## src/rtl/level_pkg.sv

```systemverilog
// Shared types and constants for the game-level sequencer.
package level_pkg;

    localparam int unsigned SCORE_W_DEF = 16;
    localparam int unsigned GOAL_LEVELS = 4;

    typedef enum logic [2:0] {
        TITLE,
        START,
        PLAY,
        WAIT_END,
        LEVEL_WIN,
        GAME_OVER,
        GAME_WON
    } state_e;

    localparam int unsigned GOAL [GOAL_LEVELS] = '{50, 120, 200, 300};

    // Levels beyond the table reuse the last goal.
    function automatic int unsigned goal_for(input logic [2:0] lvl);
        int unsigned idx;
        idx = 32'(lvl);
        if (idx >= GOAL_LEVELS) begin
            idx = GOAL_LEVELS - 1;
        end
        return GOAL[idx];
    endfunction

endpackage

```

## src/rtl/level_timer.sv

```systemverilog
// Per-level countdown: frame divider feeding a seconds counter that stops at zero.
module level_timer #(
    parameter int unsigned FRAMES_PER_SEC = 30,
    parameter int unsigned LEVEL_TIME_SEC = 60
) (
    input  logic       clk,
    input  logic       resetN,
    input  logic       load_i,
    input  logic       enable_i,
    input  logic       startOfFrame_i,
    output logic [6:0] seconds_left_o,
    output logic       expired_o
);

    localparam int unsigned FC_W = (FRAMES_PER_SEC > 1) ? $clog2(FRAMES_PER_SEC) : 1;

    logic [FC_W-1:0] frame_cnt_q, frame_cnt_d;
    logic [6:0]      seconds_q, seconds_d;
    logic            sec_tick;

    always_comb begin
        frame_cnt_d = frame_cnt_q;
        seconds_d   = seconds_q;
        expired_o   = 1'b0;
        sec_tick    = enable_i && startOfFrame_i && (frame_cnt_q == FC_W'(FRAMES_PER_SEC - 1));
        if (load_i) begin
            frame_cnt_d = '0;
            seconds_d   = 7'(LEVEL_TIME_SEC);
        end else if (enable_i && startOfFrame_i) begin
            if (sec_tick) begin
                frame_cnt_d = '0;
                if (seconds_q != '0) begin
                    seconds_d = seconds_q - 7'd1;
                    // Pulses on the same cycle seconds_left reaches zero.
                    expired_o = (seconds_q == 7'd1);
                end
            end else begin
                frame_cnt_d = frame_cnt_q + FC_W'(1);
            end
        end
    end

    always_ff @(posedge clk or negedge resetN) begin
        if (!resetN) begin
            frame_cnt_q <= '0;
            seconds_q   <= '0;
        end else begin
            frame_cnt_q <= frame_cnt_d;
            seconds_q   <= seconds_d;
        end
    end

    assign seconds_left_o = seconds_q;

endmodule

```

## src/rtl/level_manager.sv

```systemverilog
// Game-level sequencer: level start, countdown, score accumulation, win/lose and screen selects.
module level_manager
    import level_pkg::*;
#(
    parameter int unsigned FRAMES_PER_SEC = 30,
    parameter int unsigned LEVEL_TIME_SEC = 60,
    parameter int unsigned NUM_LEVELS     = 4,
    parameter int unsigned SCORE_W        = SCORE_W_DEF
) (
    input  logic               clk,
    input  logic               resetN,
    input  logic               startOfFrame,
    input  logic               is_enter_pressed,
    input  logic [SCORE_W-1:0] score_in,
    input  logic               level_ended,
    output logic               start_level,
    output logic               timer_endedN,
    output logic [6:0]         seconds_left,
    output logic [SCORE_W-1:0] goal,
    output logic [2:0]         level_num,
    output logic [SCORE_W-1:0] level_score,
    output logic [SCORE_W-1:0] total_score,
    output logic               show_title,
    output logic               show_level_win,
    output logic               show_game_over,
    output logic               show_game_won
);

    state_e             state_q, state_d;
    logic [2:0]         level_num_q, level_num_d;
    logic [SCORE_W-1:0] level_score_q, level_score_d;
    logic [SCORE_W-1:0] total_score_q, total_score_d;
    logic [SCORE_W-1:0] goal_q;
    logic               timer_endedN_q, timer_endedN_d;
    logic               enter_prev_q;
    logic               enter_edge;
    logic               enter_start;
    logic               accumulate;
    logic               timer_expired;
    logic [SCORE_W-1:0] level_sum, total_sum;

    function automatic logic [SCORE_W-1:0] sat_add(input logic [SCORE_W-1:0] a,
                                                   input logic [SCORE_W-1:0] b);
        logic [SCORE_W:0] s;
        s = {1'b0, a} + {1'b0, b};
        return s[SCORE_W] ? '1 : s[SCORE_W-1:0];
    endfunction

    assign enter_edge = is_enter_pressed & ~enter_prev_q;
    assign accumulate = (state_q == PLAY) || (state_q == WAIT_END);
    assign level_sum  = sat_add(level_score_q, score_in);
    assign total_sum  = sat_add(total_score_q, score_in);

    level_timer #(
        .FRAMES_PER_SEC(FRAMES_PER_SEC),
        .LEVEL_TIME_SEC(LEVEL_TIME_SEC)
    ) u_timer (
        .clk            (clk),
        .resetN         (resetN),
        .load_i         (enter_start),
        .enable_i       (state_q == PLAY),
        .startOfFrame_i (startOfFrame),
        .seconds_left_o (seconds_left),
        .expired_o      (timer_expired)
    );

    always_comb begin
        state_d        = state_q;
        level_num_d    = level_num_q;
        level_score_d  = level_score_q;
        total_score_d  = total_score_q;
        timer_endedN_d = timer_endedN_q;
        enter_start    = 1'b0;

        case (state_q)
            TITLE: begin
                if (enter_edge) begin
                    state_d       = START;
                    total_score_d = '0;
                    level_num_d   = '0;
                    enter_start   = 1'b1;
                end
            end
            START: state_d = PLAY;
            PLAY: begin
                if (timer_expired) begin
                    timer_endedN_d = 1'b0;
                    state_d        = WAIT_END;
                end
            end
            WAIT_END: begin
                // Compare against the sum including this cycle's points.
                if (level_ended) begin
                    if (level_sum >= goal_q) begin
                        state_d = (level_num_q == 3'(NUM_LEVELS - 1)) ? GAME_WON : LEVEL_WIN;
                    end else begin
                        state_d = GAME_OVER;
                    end
                end
            end
            LEVEL_WIN: begin
                if (enter_edge) begin
                    state_d     = START;
                    level_num_d = level_num_q + 3'd1;
                    enter_start = 1'b1;
                end
            end
            GAME_OVER, GAME_WON: begin
                if (enter_edge) begin
                    state_d = TITLE;
                end
            end
            default: state_d = TITLE;
        endcase

        if (accumulate) begin
            level_score_d = level_sum;
            total_score_d = total_sum;
        end
        if (enter_start) begin
            level_score_d  = '0;
            timer_endedN_d = 1'b1;
        end
    end

    always_ff @(posedge clk or negedge resetN) begin
        if (!resetN) begin
            state_q        <= TITLE;
            level_num_q    <= '0;
            level_score_q  <= '0;
            total_score_q  <= '0;
            goal_q         <= SCORE_W'(goal_for(3'd0));
            timer_endedN_q <= 1'b1;
            enter_prev_q   <= 1'b0;
        end else begin
            state_q        <= state_d;
            level_num_q    <= level_num_d;
            level_score_q  <= level_score_d;
            total_score_q  <= total_score_d;
            goal_q         <= SCORE_W'(goal_for(level_num_q));
            timer_endedN_q <= timer_endedN_d;
            enter_prev_q   <= is_enter_pressed;
        end
    end

    assign start_level    = (state_q == START);
    assign timer_endedN   = timer_endedN_q;
    assign goal           = goal_q;
    assign level_num      = level_num_q;
    assign level_score    = level_score_q;
    assign total_score    = total_score_q;
    assign show_title     = (state_q == TITLE);
    assign show_level_win = (state_q == LEVEL_WIN);
    assign show_game_over = (state_q == GAME_OVER);
    assign show_game_won  = (state_q == GAME_WON);

endmodule

```

## config.mk

```make
export PLATFORM = ihp-sg13g2
export DESIGN_NAME = level_manager
export DESIGN_NICKNAME = d
export VERILOG_FILES = /design/src/rtl/level_pkg.sv /design/src/rtl/level_timer.sv /design/src/rtl/level_manager.sv
export SDC_FILE = /design/constraint.sdc
export NUM_CORES = 1
export LEC_CHECK = 0
export ABC_AREA = 1
export BUFFER_PORTS_ARGS = -buffer_cell sg13g2_buf_2
export CAP_MARGIN = 20
export CORE_ASPECT_RATIO = 0.8
export CORE_MARGIN = 22
export CORE_UTILIZATION = 39
export DETAILED_ROUTE_END_ITERATION = 8
export SLEW_MARGIN = 0
export SYNTH_ARGS = -nofsm -noshare
export SYNTH_HDL_FRONTEND = slang
export SYNTH_HIERARCHICAL = 1
export SYNTH_SLANG_ARGS = --single-unit
```

## constraint.sdc

```tcl
create_clock -name clk -period 2.9 [get_ports clk]
set_clock_uncertainty 0.15 [all_clocks]
set_input_delay 0.58 -clock clk [delete_from_list [all_inputs] [get_ports clk]]
set_output_delay 0.58 -clock clk [all_outputs]
set_load 0.02 [all_outputs]
```

== Word-level counts from Yosys, hierarchy flattened ==
Index checks and enable logic that the tools add are counted.

* Flip-flop bits (word level): 68
* Bits of input ports: 21
* Word-level logic and storage cells: 92

* Reductions and logical operators: 21
* Mux-type cells: 36
* Magnitude comparators: 3
* Eq/ne operators: 15
* Bitwise logic cells: 3
* $add $sub $neg: 5

{| class="wikitable"
|+ Operators with widths
! operator !! number
|-
| two-way mux 16 bit || 9
|-
| binary-select mux 32 bit (select 2 bit) || 1
|-
| adder 16 x 16 -> 17 bit || 2
|-
| >= comparator 33 x 3 -> 1 bit (second input constant) || 1
|-
| NOT 32 -> 33 bit || 1
|-
| two-way mux 7 bit || 4
|-
| two-way mux 3 bit || 6
|-
| nonzero test 2 bit || 9
|-
| >= comparator 16 bit || 1
|-
| two-way mux 5 bit || 3
|-
| case mux 3 bit (5 select lines) || 1
|-
| == test 3 x 2 -> 1 bit (second input constant) || 3
|-
| == test 3 bit (second input constant) || 3
|-
| two-way mux 1 bit || 9
|-
| == test 7 x 1 -> 1 bit (second input constant) || 1
|-
| nonzero test 7 bit || 1
|-
| subtractor 7 x 1 -> 7 bit (second input constant) || 1
|-
| != test 2 x 1 -> 1 bit (second input constant) || 3
|-
| != test 2 bit (second input constant) || 3
|-
| case mux 3 bit (2 select lines) || 1
|-
| AND reduction 3 bit || 2
|-
| adder 5 x 1 -> 5 bit (second input constant) || 1
|-
| == test 5 bit (second input constant) || 1
|-
| two-way mux 2 bit || 2
|-
| other kinds (11) || 14
|}

== Longest topological paths before layout ==
Gate-level depths: netlist (run 1).

* Word-level depth: 9
* Gate-level depth with buffers: 30
* Mapped depth without buffers: 29

== Modules after synthesis ==
The synthesis (run 1) kept the hierarchy.

{| class="wikitable"
|+ Modules (own cells, without submodules)
! module !! area each (um^2) !! cells each !! instances
|-
| level_manager || 6,136.2 || 490 || 1
|-
| level_timer || 1,251.9 || 93 || 1
|}

== Least setup slack after synthesis (run 1) ==
No wires, ideal clock.

* Kind: input-to-reg
* From: input port score_in[0]
* To: register total_score_q[11] (netlist: total_score[11])
* Setup slack: 317 ps
* Library setup time: 117 ps
* Buffers on the path: 2
* Arrival: 2,315 ps
* Cell stages on the path: 30
* Path through: nand2_2 o21ai_1 nand2_2 nand2_2 nand2_2 nand2_2 inv_2 a21oi_2 nand2_2 nand2_2 inv_2 a21oi_2 nand2_2 nand2_2 nand2_2 nand3_1 nand2_2 o21ai_1 inv_1 nand2_2 nand3_1 nand3_1 nand3_1 nand2b_2 o21ai_1 buf_4 buf_16 nand2_2 nand2_2 nand2_1

* Cells in the longest elaborated chain, start to end: 3

{| class="wikitable"
|+ RTL lines
! element !! RTL line !! RTL
|-
| start: declaration || level_manager.sv:14 || <nowiki>input logic [SCORE_W-1:0] score_in,</nowiki>
|-
| adder 16 x 16 -> 17 bit || level_manager.sv:45 || <nowiki>s = {1'b0, a} + {1'b0, b};</nowiki>
|-
| two-way mux 16 bit || level_manager.sv:46 || <nowiki>return s[SCORE_W] ? '1 : s[SCORE_W-1:0];</nowiki>
|-
| two-way mux 16 bit || level_manager.sv:116 || <nowiki>if (accumulate) begin</nowiki>
|-
| end signal: assignment || level_manager.sv:139 || <nowiki>total_score_q <= total_score_d;</nowiki>
|-
| end: declaration || level_manager.sv:32 || <nowiki>logic [SCORE_W-1:0] total_score_q, total_score_d;</nowiki>
|}

No other way between the ends.
A chain may end at the register's enable or synchronous reset.

== Final worst setup path (run 1) ==
* From: input port score_in[0]
* To: register state_q[1]

* Cells in the longest elaborated chain, start to end: 6

{| class="wikitable"
|+ RTL lines
! element !! RTL line !! RTL
|-
| adder 16 x 16 -> 17 bit || level_manager.sv:45 ||
|-
| two-way mux 16 bit || level_manager.sv:46 ||
|-
| >= comparator 16 bit || level_manager.sv:94 || <nowiki>if (level_sum >= goal_q) begin</nowiki>
|-
| two-way mux 2 bit || level_manager.sv:94 ||
|-
| two-way mux 3 bit || level_manager.sv:93 || <nowiki>if (level_ended) begin</nowiki>
|-
| case mux 3 bit (5 select lines) || level_manager.sv:75 || <nowiki>case (state_q)</nowiki>
|-
| end signal: assignment || level_manager.sv:136 || <nowiki>state_q <= state_d;</nowiki>
|-
| end: declaration || level_manager.sv:29 || <nowiki>state_e state_q, state_d;</nowiki>
|}

No other way between the ends. The select of a mux whose other input is x is not followed.

==> results of run 1 <==
cell usage after synthesis, drive strengths merged:
cell      n
a21o      7
a21oi    21
a22oi     2
and2      1
buf      18
dfrbpq   59
inv      66
nand2   213
nand2b   22
nand3    21
nand4     3
nor2     55
nor2b    12
nor3     11
nor4      1
o21ai    36
or2       3
tielo     1
xnor2    16
xor2     15
registers in the layout (all words and copies together), names as in the netlist:
signal / flops
level_score: 16
total_score: 16
goal: 7
u_timer/seconds_left_o: 7
u_timer/frame_cnt_q: 5
level_num: 3
state_q: 3
enter_prev_q: 1
timer_endedN: 1
final cells by class:
| class | count | area [sq um] |
|---|---|---|
| tie cells | 8 | 58.1 |
| inverters | 66 | 372 |
| clock buffers | 17 | 749 |
| fillers | 1149 | 9590 |
| flip-flops and latches | 59 | 2890 |
| multi-input cells | 439 | 3940 |
| clock inverters | 5 | 27.2 |
| repair buffers | 112 | 958 |
worst register-to-register path: cells and delay by family, from the launching register on:
| family | cells | stage delay [ps] |
|---|---|---|
| DFF | 1 | 220 |
| buffers and inverters | 1 | 30 |
| and+or+nand+nor | 25 | 1700 |
| AOI/OAI and AO/OA | 2 | 260 |
stage by stage:
stage          area [sq um]  hold WS (ps)  std cells
5_1_grt                8990           166        706
3_3_place_gp           8220           132        684
6_report               8990           146        706
2_1_floorplan          7440           136        590
4_1_cts                8990           146        706
3_5_place_dp           8220           138        684
power by group through the flow:
stage	registers (mW)	logic, mW	clock network, mW
after floorplan	1.99	1.49	0
after global placement	1.89	2.24	0
after detailed placement	1.90	2.27	0
after CTS	1.89	2.29	1.16
after global routing	1.94	2.53	1.20
final	1.89	2.27	1.14
how the worst min path moves through the flow:
| stage | cells past startpoint | slack, ps | start | to |
|---|---|---|---|---|
| after global routing | 1 | 170 | u_timer/seconds_left_o[6] | u_timer/seconds_left_o[6] |
| after floorplan | 2 | 140 | u_timer/frame_cnt_q[4] | u_timer/frame_cnt_q[4] |
| after detailed placement | 1 | 140 | u_timer/seconds_left_o[6] | u_timer/seconds_left_o[6] |
| after global placement | 1 | 130 | u_timer/seconds_left_o[6] | u_timer/seconds_left_o[6] |
| final | 1 | 150 | u_timer/seconds_left_o[6] | u_timer/seconds_left_o[6] |
| after CTS | 1 | 150 | u_timer/seconds_left_o[6] | u_timer/seconds_left_o[6] |
kinds of logic (layout without fill, tap and decap cells):
logic type / count (synthesis) / in the layout / share of synthesized area [%]
AOI/OAI and AO/OA: 66 / 66 / 8.86
xor gates and xnor gates: 31 / 31 / 6.09
buffers and inverters: 84 / 200 / 7.47
DFF: 59 / 59 / 39.1
other: 1 / 8 / 0.0982
and+or+nand+nor: 342 / 342 / 38.4
layer usage:
| metal | up-vias | wire [microns] | track usage (%) |
|---|---|---|---|
| Metal5 | - | 0 | 0 |
| Metal4 | 0 | 422 | 0 |
| Metal3 | 80 | 7210 | 10.9 |
| Metal2 | 1721 | 8090 | 15.5 |
| Metal1 | 2087 | - | - |
==> flow_summary.yaml, run 1 <==
outcome:
  outcome: "complete, but fails checks"
  violations: "fanout limit"
power_and_ir_drop:
  leakage_nw: 649
  pwr-share-comb_pct: 42.8
  power_density_mw_per_mm2: 590
  switching_share_pct: 36.3
  finalPower_mw: 5.30
  p_seq_share_pct: 35.6
  p_int_mw: 3.38
  p_sw_mw: 1.93
  vdd_ir_drop_max_mv: 10.2
  p_clk_share_pct: 21.6
critical_path:
  timing.rr.start: "level_score[0]"
  ff2ff_path_depth: 28
  crit_cells: 29
  worstSetupStartpointType: "input port"
  r2r_end: "state_q[1]"
  cp.required_ps: 2920
  arrival_ps: 2660
  end_kind: "flop"
  critPathSlowestCell: "o21ai_1"
  crit_path_end: "state_q[1]"
  critPathMaxFanout: 6
  slowest_delay_ps: 190
  critical_path_class: "input port to flop"
  critPathBufInv: 2
  crit_path_start: "score_in[0]"
  crit_top_cell: "nand2_1"
  reg2reg_slack_ps: 410
  crit_family: "simple AND/OR/NAND/NOR gates"
yosys:
  syn_inst: 583
  ys_top_cells_by_area: "dfrbpq_1 (39%), nand2_1 (16%), nand2_2 (7.2%), nor2_1 (4.9%), inv_1 (4.5%)"
  yosys.area.top_type: "dfrbpq_1"
  synth_cell_type_count: 30
  yosysSeqAreaShare_pct: 39.1
  syn_avg_cell_area_sq_um: 12.7
  ys_seq_elements: 59
  synth_area_sq_mm: 0.00739
  yosysWarnings: 4
  synth_top_area_share_pct: 39.1
clock_network:
  cts_hold_buf: 0
  cts-root-buf: "buf_8"
  post_cts_resized: 0
  cts_tree: "done"
  ctsLongestPathBuffers: 2
  htree_levels: 4
  cts_setup_buffers: 0
  clk_latency_ps: 290
  clock-sinks: 59
  cts-buffers-inserted: 17
  clk_pin_slew_ps: 30
grt:
  overflow: 0
  first_global_vias: 3909
  antenna_found_initial: 0
  grt_pass1_wl_microns: 24600
  grt_util_all_layers_pct: 6.47
  grt_max_degree: 17
finish:
  layout_common_cells: "nand2_1 (164), buf_2 (76), inv_1 (66)"
  syn_to_final_growth_pct: 21.7
  final_common_cell: "nand2_1"
  n_antenna_cell: 0
  nets: 724
  drive_gt1_share_pct: 22.8
  fin_util_pct: 48.4
sta:
  drv_fanout: 1
  worst_pin_slew_ps: 297
  timing.final.crit_period_ps: 2640
  slew_viol_final: 0
  final.setup.tns_ps: 0
  rsz0062_at_grt: "false"
  setup_viol: 0
  max_freq_ghz: 0.379
  hold_violations: 0
  worst_slack_ps: 265
  period_share_pct: 90.9
  maxSlewHeadroom_pct: 88.1
worst_hold_path:
  worstHoldPathType: "flop to flop"
place:
  post-place-ws_ps: -15.5
  numPortBuffers: 76
  gp_congestion: 0.505
  hpwl_microns: 12700
routing:
  dr.pass1.iters: 4
  ant_nets: 0
  wl_microns: 15700
  drt_iter0_drc: 152
  remaining_drc_errors: 0
  viasPerCell: 5.51
  wire_per_inst_microns: 22.3
  vias: 3888
floorplan:
  dieWidth_microns: 198
  core-area_sq_mm: 0.0186
  die_area_sq_mm: 0.0331
  die_h_microns: 167
  fp-row-count: 32
  start_util_pct: 39.8
  tapCellCount: 0
  ios: 85
run:
  drv_cap: 0
(Power assumes the default switching activity.)
==> run 2, diff against run 1 <==
--- a/config.mk
+++ b/config.mk
@@ -11,6 +11,7 @@
 export CORE_ASPECT_RATIO = 0.8
 export CORE_MARGIN = 22
 export CORE_UTILIZATION = 39
+export CTS_BUF_LIST = sg13g2_buf_8
 export DETAILED_ROUTE_END_ITERATION = 8
 export SLEW_MARGIN = 0
 export SYNTH_ARGS = -nofsm -noshare
==> flow_summary.yaml, run 2 (synthesis gave the netlist of run 1 again) <==
routing:
  wl_microns: 15800
  wl_metal2_microns: 8180
  route.metal3.wl_microns: 7240
  ant_nets: 0
  remaining_drc_errors: 0
  viasPerCell: 5.48
  wire_per_inst_microns: 22.1
  wl_metal4_microns: 350
  drt_iter0_drc: 172
  vias: 3914
  dr.pass1.iters: 4
floorplan:
  dieWidth_microns: 198
  start_util_pct: 39.8
  fp-row-count: 32
  tapCellCount: 0
  die_area_sq_mm: 0.0331
  die_h_microns: 167
  core-area_sq_mm: 0.0186
  ios: 85
finish:
  drive_gt1_share_pct: 22.7
  syn_to_final_growth_pct: 17.9
  layout_common_cells: "nand2_1 (163), buf_2 (76), inv_1 (66)"
  fin_cells: 714
  final_common_cell: "nand2_1"
  fin_util_pct: 46.9
  nets: 732
  n_antenna_cell: 0
  finish.instance_area_sq_mm: 0.00871
power_and_ir_drop:
  switching_share_pct: 38.4
  leakage_nw: 654
  pwr-share-comb_pct: 47.4
  power_density_mw_per_mm2: 559
  p_sw_mw: 1.87
  p_clk_share_pct: 13.9
  finalPower_mw: 4.87
  vdd_ir_drop_max_mv: 9.03
  p_seq_share_pct: 38.8
  p_int_mw: 3.00
sta:
  final.setup.tns_ps: 0
  drv_fanout: 1
  hold_violations: 0
  timing.final.crit_period_ps: 2680
  setup_viol: 0
  period_share_pct: 92.3
  max_freq_ghz: 0.373
  rsz0062_at_grt: "false"
  fin_hold_ws_ps: 142
  maxSlewHeadroom_pct: 87.7
  slew_viol_final: 0
  worst_slack_ps: 222
  worst_pin_slew_ps: 308
grt:
  busiest_layer: "Metal2"
  grt_max_degree: 17
  grt_pass1_wl_microns: 24400
  grtUsagemetal3_pct: 11.0
  grt_util_all_layers_pct: 6.40
  grt_use_metal4_pct: 0.0267
  grtUsagemetal2_pct: 15.0
  overflow: 0
  first_global_vias: 3893
  antenna_found_initial: 0
critical_path:
  slowest_delay_ps: 160
  worstSetupStartpointType: "input port"
  critical_path_class: "input port to flop"
  critPathSlowestCell: "o21ai_1"
  end_kind: "flop"
  timing.rr.start: "total_score[0]"
  cp.required_ps: 2860
  arrival_ps: 2630
  crit_path_start: "score_in[0]"
  crit_top_cell: "nand2_2"
  ff2ff_path_depth: 29
  critPathMaxFanout: 8
clock_network:
  htree_levels: 4
  cts_tree: "done"
  clk_pin_slew_ps: 30
  ctsLongestPathBuffers: 2
  cts-root-buf: "buf_8"
  cts-buffers-inserted: 17
  clock-sinks: 59
  cts_hold_buf: 0
  clk_latency_ps: 220
worst_hold_path:
  min_path_cells: 1
  hold_start: "u_timer/seconds_left_o[6]"
  worstHoldPathType: "flop to flop"
place:
  gp_congestion: 0.505
  dp_cells: 684
  post_dp_cell_area_sq_mm: 0.00822
  post-place-ws_ps: -15.5
  hpwl_microns: 12700
  numPortBuffers: 76
outcome:
  outcome: "complete, but fails checks"
  violations: "fanout limit"
run:
  drv_cap: 0
-- run 2: layout make-up --
type,instances,area [sq um]
fillers,1186,9870
flip-flops and latches,59,2890
repair buffers,120,1020
tie cells,8,58.1
clock inverters,5,27.2
inverters,66,372
clock buffers,17,401
multi-input cells,439,3940
-- run 2: repair_timing --
action | in CTS | in global routing
endpoints found under the setup margin | 0 | 2
endpoints found under the hold margin | 0 | 0
resized for setup | 0 | 1
setup buffers | 0 | 8
-- run 2: path summary, 6_finish.rpt --
check                                                 end  slack (ps)
worst max-delay path                       total_score[0]         220
worst max register to register             total_score[0]         410
max in group asynchronous          u_timer/frame_cnt_q[4]        1490
worst min register to register  u_timer/seconds_left_o[6]         140
worst min-delay path            u_timer/seconds_left_o[6]         140
min in group asynchronous                  level_score[0]         580
-- run 2: power by group through the flow --
stage,Sequential (mW),Clock [mW],Combinational (mW)
2_1_floorplan,1.99,0,1.49
6_report,1.89,0.674,2.31
3_3_place_gp,1.89,0,2.24
5_1_grt,1.93,0.723,2.56
4_1_cts,1.89,0.690,2.29
3_5_place_dp,1.90,0,2.27
-- run 2: layer usage --
layer | up-vias | part of all wire [%]
Metal1 | 2099 | -
Metal2 | 1743 | 52
Metal3 | 72 | 46
Metal4 | 0 | 2.2
Metal5 | - | 0
-- run 2: worst max-delay path, delay by kind of cell --
| kind | cells | cell delay, ps |
|---|---|---|
| and+or+nand+nor | 20 | 1090 |
| AOI/OAI and AO/OA | 5 | 580 |
| buffers and inverters | 5 | 370 |
==> run 3, diff against run 2 <==
--- a/config.mk
+++ b/config.mk
@@ -8,11 +8,12 @@
 export ABC_AREA = 1
 export BUFFER_PORTS_ARGS = -buffer_cell sg13g2_buf_2
 export CAP_MARGIN = 20
-export CORE_ASPECT_RATIO = 0.8
+export CORE_ASPECT_RATIO = 1.2
 export CORE_MARGIN = 22
 export CORE_UTILIZATION = 39
 export CTS_BUF_LIST = sg13g2_buf_8
 export DETAILED_ROUTE_END_ITERATION = 8
+export GPL_TIMING_DRIVEN = 0
 export SLEW_MARGIN = 0
 export SYNTH_ARGS = -nofsm -noshare
 export SYNTH_HDL_FRONTEND = slang
==> constraint.sdc (replaced) <==
create_clock -name clk -period 2.8 [get_ports clk]
set_clock_uncertainty 0.15 [all_clocks]
set_input_delay 0.56 -clock clk [delete_from_list [all_inputs] [get_ports clk]]
set_output_delay 0.56 -clock clk [all_outputs]
set_load 0.02 [all_outputs]
==> flow_summary.yaml, run 3 (synthesis gave the netlist of run 1 again) <==
power_and_ir_drop:
  vdd_ir_drop_max_mv: 10.5
  finalPower_mw: 5.22
  leakage_nw: 638
  power_density_mw_per_mm2: 577
routing:
  wl_metal2_microns: 9380
  route.metal3.wl_microns: 6780
  drt_iter0_drc: 177
  ant_nets: 0
  wl_metal4_microns: 568
  dr.pass1.iters: 4
  viasPerCell: 5.46
  remaining_drc_errors: 0
  wire_per_inst_microns: 22.6
  wl_microns: 16700
  vias: 4043
floorplan:
  core-area_sq_mm: 0.0185
  die_area_sq_mm: 0.0330
  dieWidth_microns: 170
  start_util_pct: 40.0
  fp-row-count: 39
  die_h_microns: 195
  ios: 85
  tapCellCount: 0
clock_network:
  cts-root-buf: "buf_8"
  clock-sinks: 59
  ctsLongestPathBuffers: 2
  clk_latency_ps: 220
  cts_tree: "done"
  cts-buffers-inserted: 17
  htree_levels: 4
  clk_pin_slew_ps: 30
  cts_hold_buf: 0
grt:
  grt_max_degree: 17
  overflow: 0
  grt_pass1_wl_microns: 25600
  antenna_found_initial: 0
  grt_util_all_layers_pct: 6.77
  first_global_vias: 3882
finish:
  fin_cells: 741
  drive_gt1_share_pct: 23.9
  multi_input_area_sq_mm: 0.00397
  syn_to_final_growth_pct: 22.4
  n_fill_cell: 1129
  layout_common_cells: "nand2_1 (158), buf_2 (78), inv_1 (66)"
  ff_latch_area_sq_mm: 0.00289
  n_antenna_cell: 0
  nets: 759
  final_common_cell: "nand2_1"
  finish.instance_area_sq_mm: 0.00904
critical_path:
  critPathSlowestCell: "o21ai_1"
  critical_path_class: "input port to flop"
  critPathMaxFanout: 4
  arrival_ps: 2640
  end_kind: "flop"
  crit_top_cell: "buf_1"
  worstSetupStartpointType: "input port"
  slowest_delay_ps: 150
  cp.required_ps: 2760
sta:
  timing.final.crit_period_ps: 2680
  period_share_pct: 95.7
  max_freq_ghz: 0.373
  worst_pin_slew_ps: 353
  setup_viol: 0
  slew_viol_final: 0
  drv_fanout: 1
  worst_slack_ps: 120
  maxSlewHeadroom_pct: 85.9
  hold_violations: 0
  fin_hold_ws_ps: 137
place:
  post-place-ws_ps: -423
  dp_cells: 685
  gp_congestion: 0.502
  hpwl_microns: 13200
  post_dp_cell_area_sq_mm: 0.00827
  numPortBuffers: 76
run:
  drv_cap: 0
outcome:
  violations: "fanout limit"
  outcome: "complete, but fails checks"
worst_hold_path:
  worstHoldPathType: "flop to flop"
[run 3: worst paths after layout]
check,depth (start not counted),start,to,slack [ps]
max,30,score_in[0],state_q[0],120
min,1,u_timer/seconds_left_o[6],u_timer/seconds_left_o[6],140
max reg2reg,29,level_score[0],state_q[0],280
min reg2reg,1,u_timer/seconds_left_o[6],u_timer/seconds_left_o[6],140
max in group asynchronous,5,resetN,state_q[0],1270
min in group asynchronous,3,resetN,state_q[1],650
[run 3: area by class of cell]
cell class / count / area share, %
multi-input cells: 439 / 43.9
flip-flops and latches: 59 / 32.0
repair buffers: 129 / 12.7
clock buffers: 17 / 4.43
inverters: 66 / 4.11
plain buffers: 18 / 1.99
tie cells: 8 / 0.642
clock inverters: 5 / 0.301
[run 3: repair_timing]
action | in CTS | in global routing
resized for setup | 2 | 19
pin swaps | 2 | 12
setup buffers | 2 | 32
endpoints found under the setup margin | 8 | 14
[run 3: where the power goes]
part           switching, mW  internal [mW]
clock                  0.259          0.446
sequential             0.230           1.70
combinational           1.52           1.06
[run 3: routing by layer]
layer | up-vias | part of all wire [%] | GRT usage [%]
Metal4 | 0 | 3.4 | 0
Metal3 | 92 | 41 | 10.0
Metal2 | 1795 | 56 | 17.9
Metal1 | 2156 | - | -
Metal5 | - | 0 | 0
[run 3: worst max-delay path, delay by kind of cell]
kind | cells | cell delay, ps
buffers and inverters | 14 | 960
and+or+nand+nor | 13 | 770
AOI/OAI and AO/OA | 3 | 330
[run 3: through the flow]
| stage | setup TNS [ps] | utilization (%) |
|---|---|---|
| final | 0 | 49.0 |
| after global routing | -108 | 49.0 |
| after CTS | 0 | 47.2 |
| after detailed placement | -4430 | 44.8 |
| after global placement | -1680 | 44.0 |
| after floorplan | 0 | - |
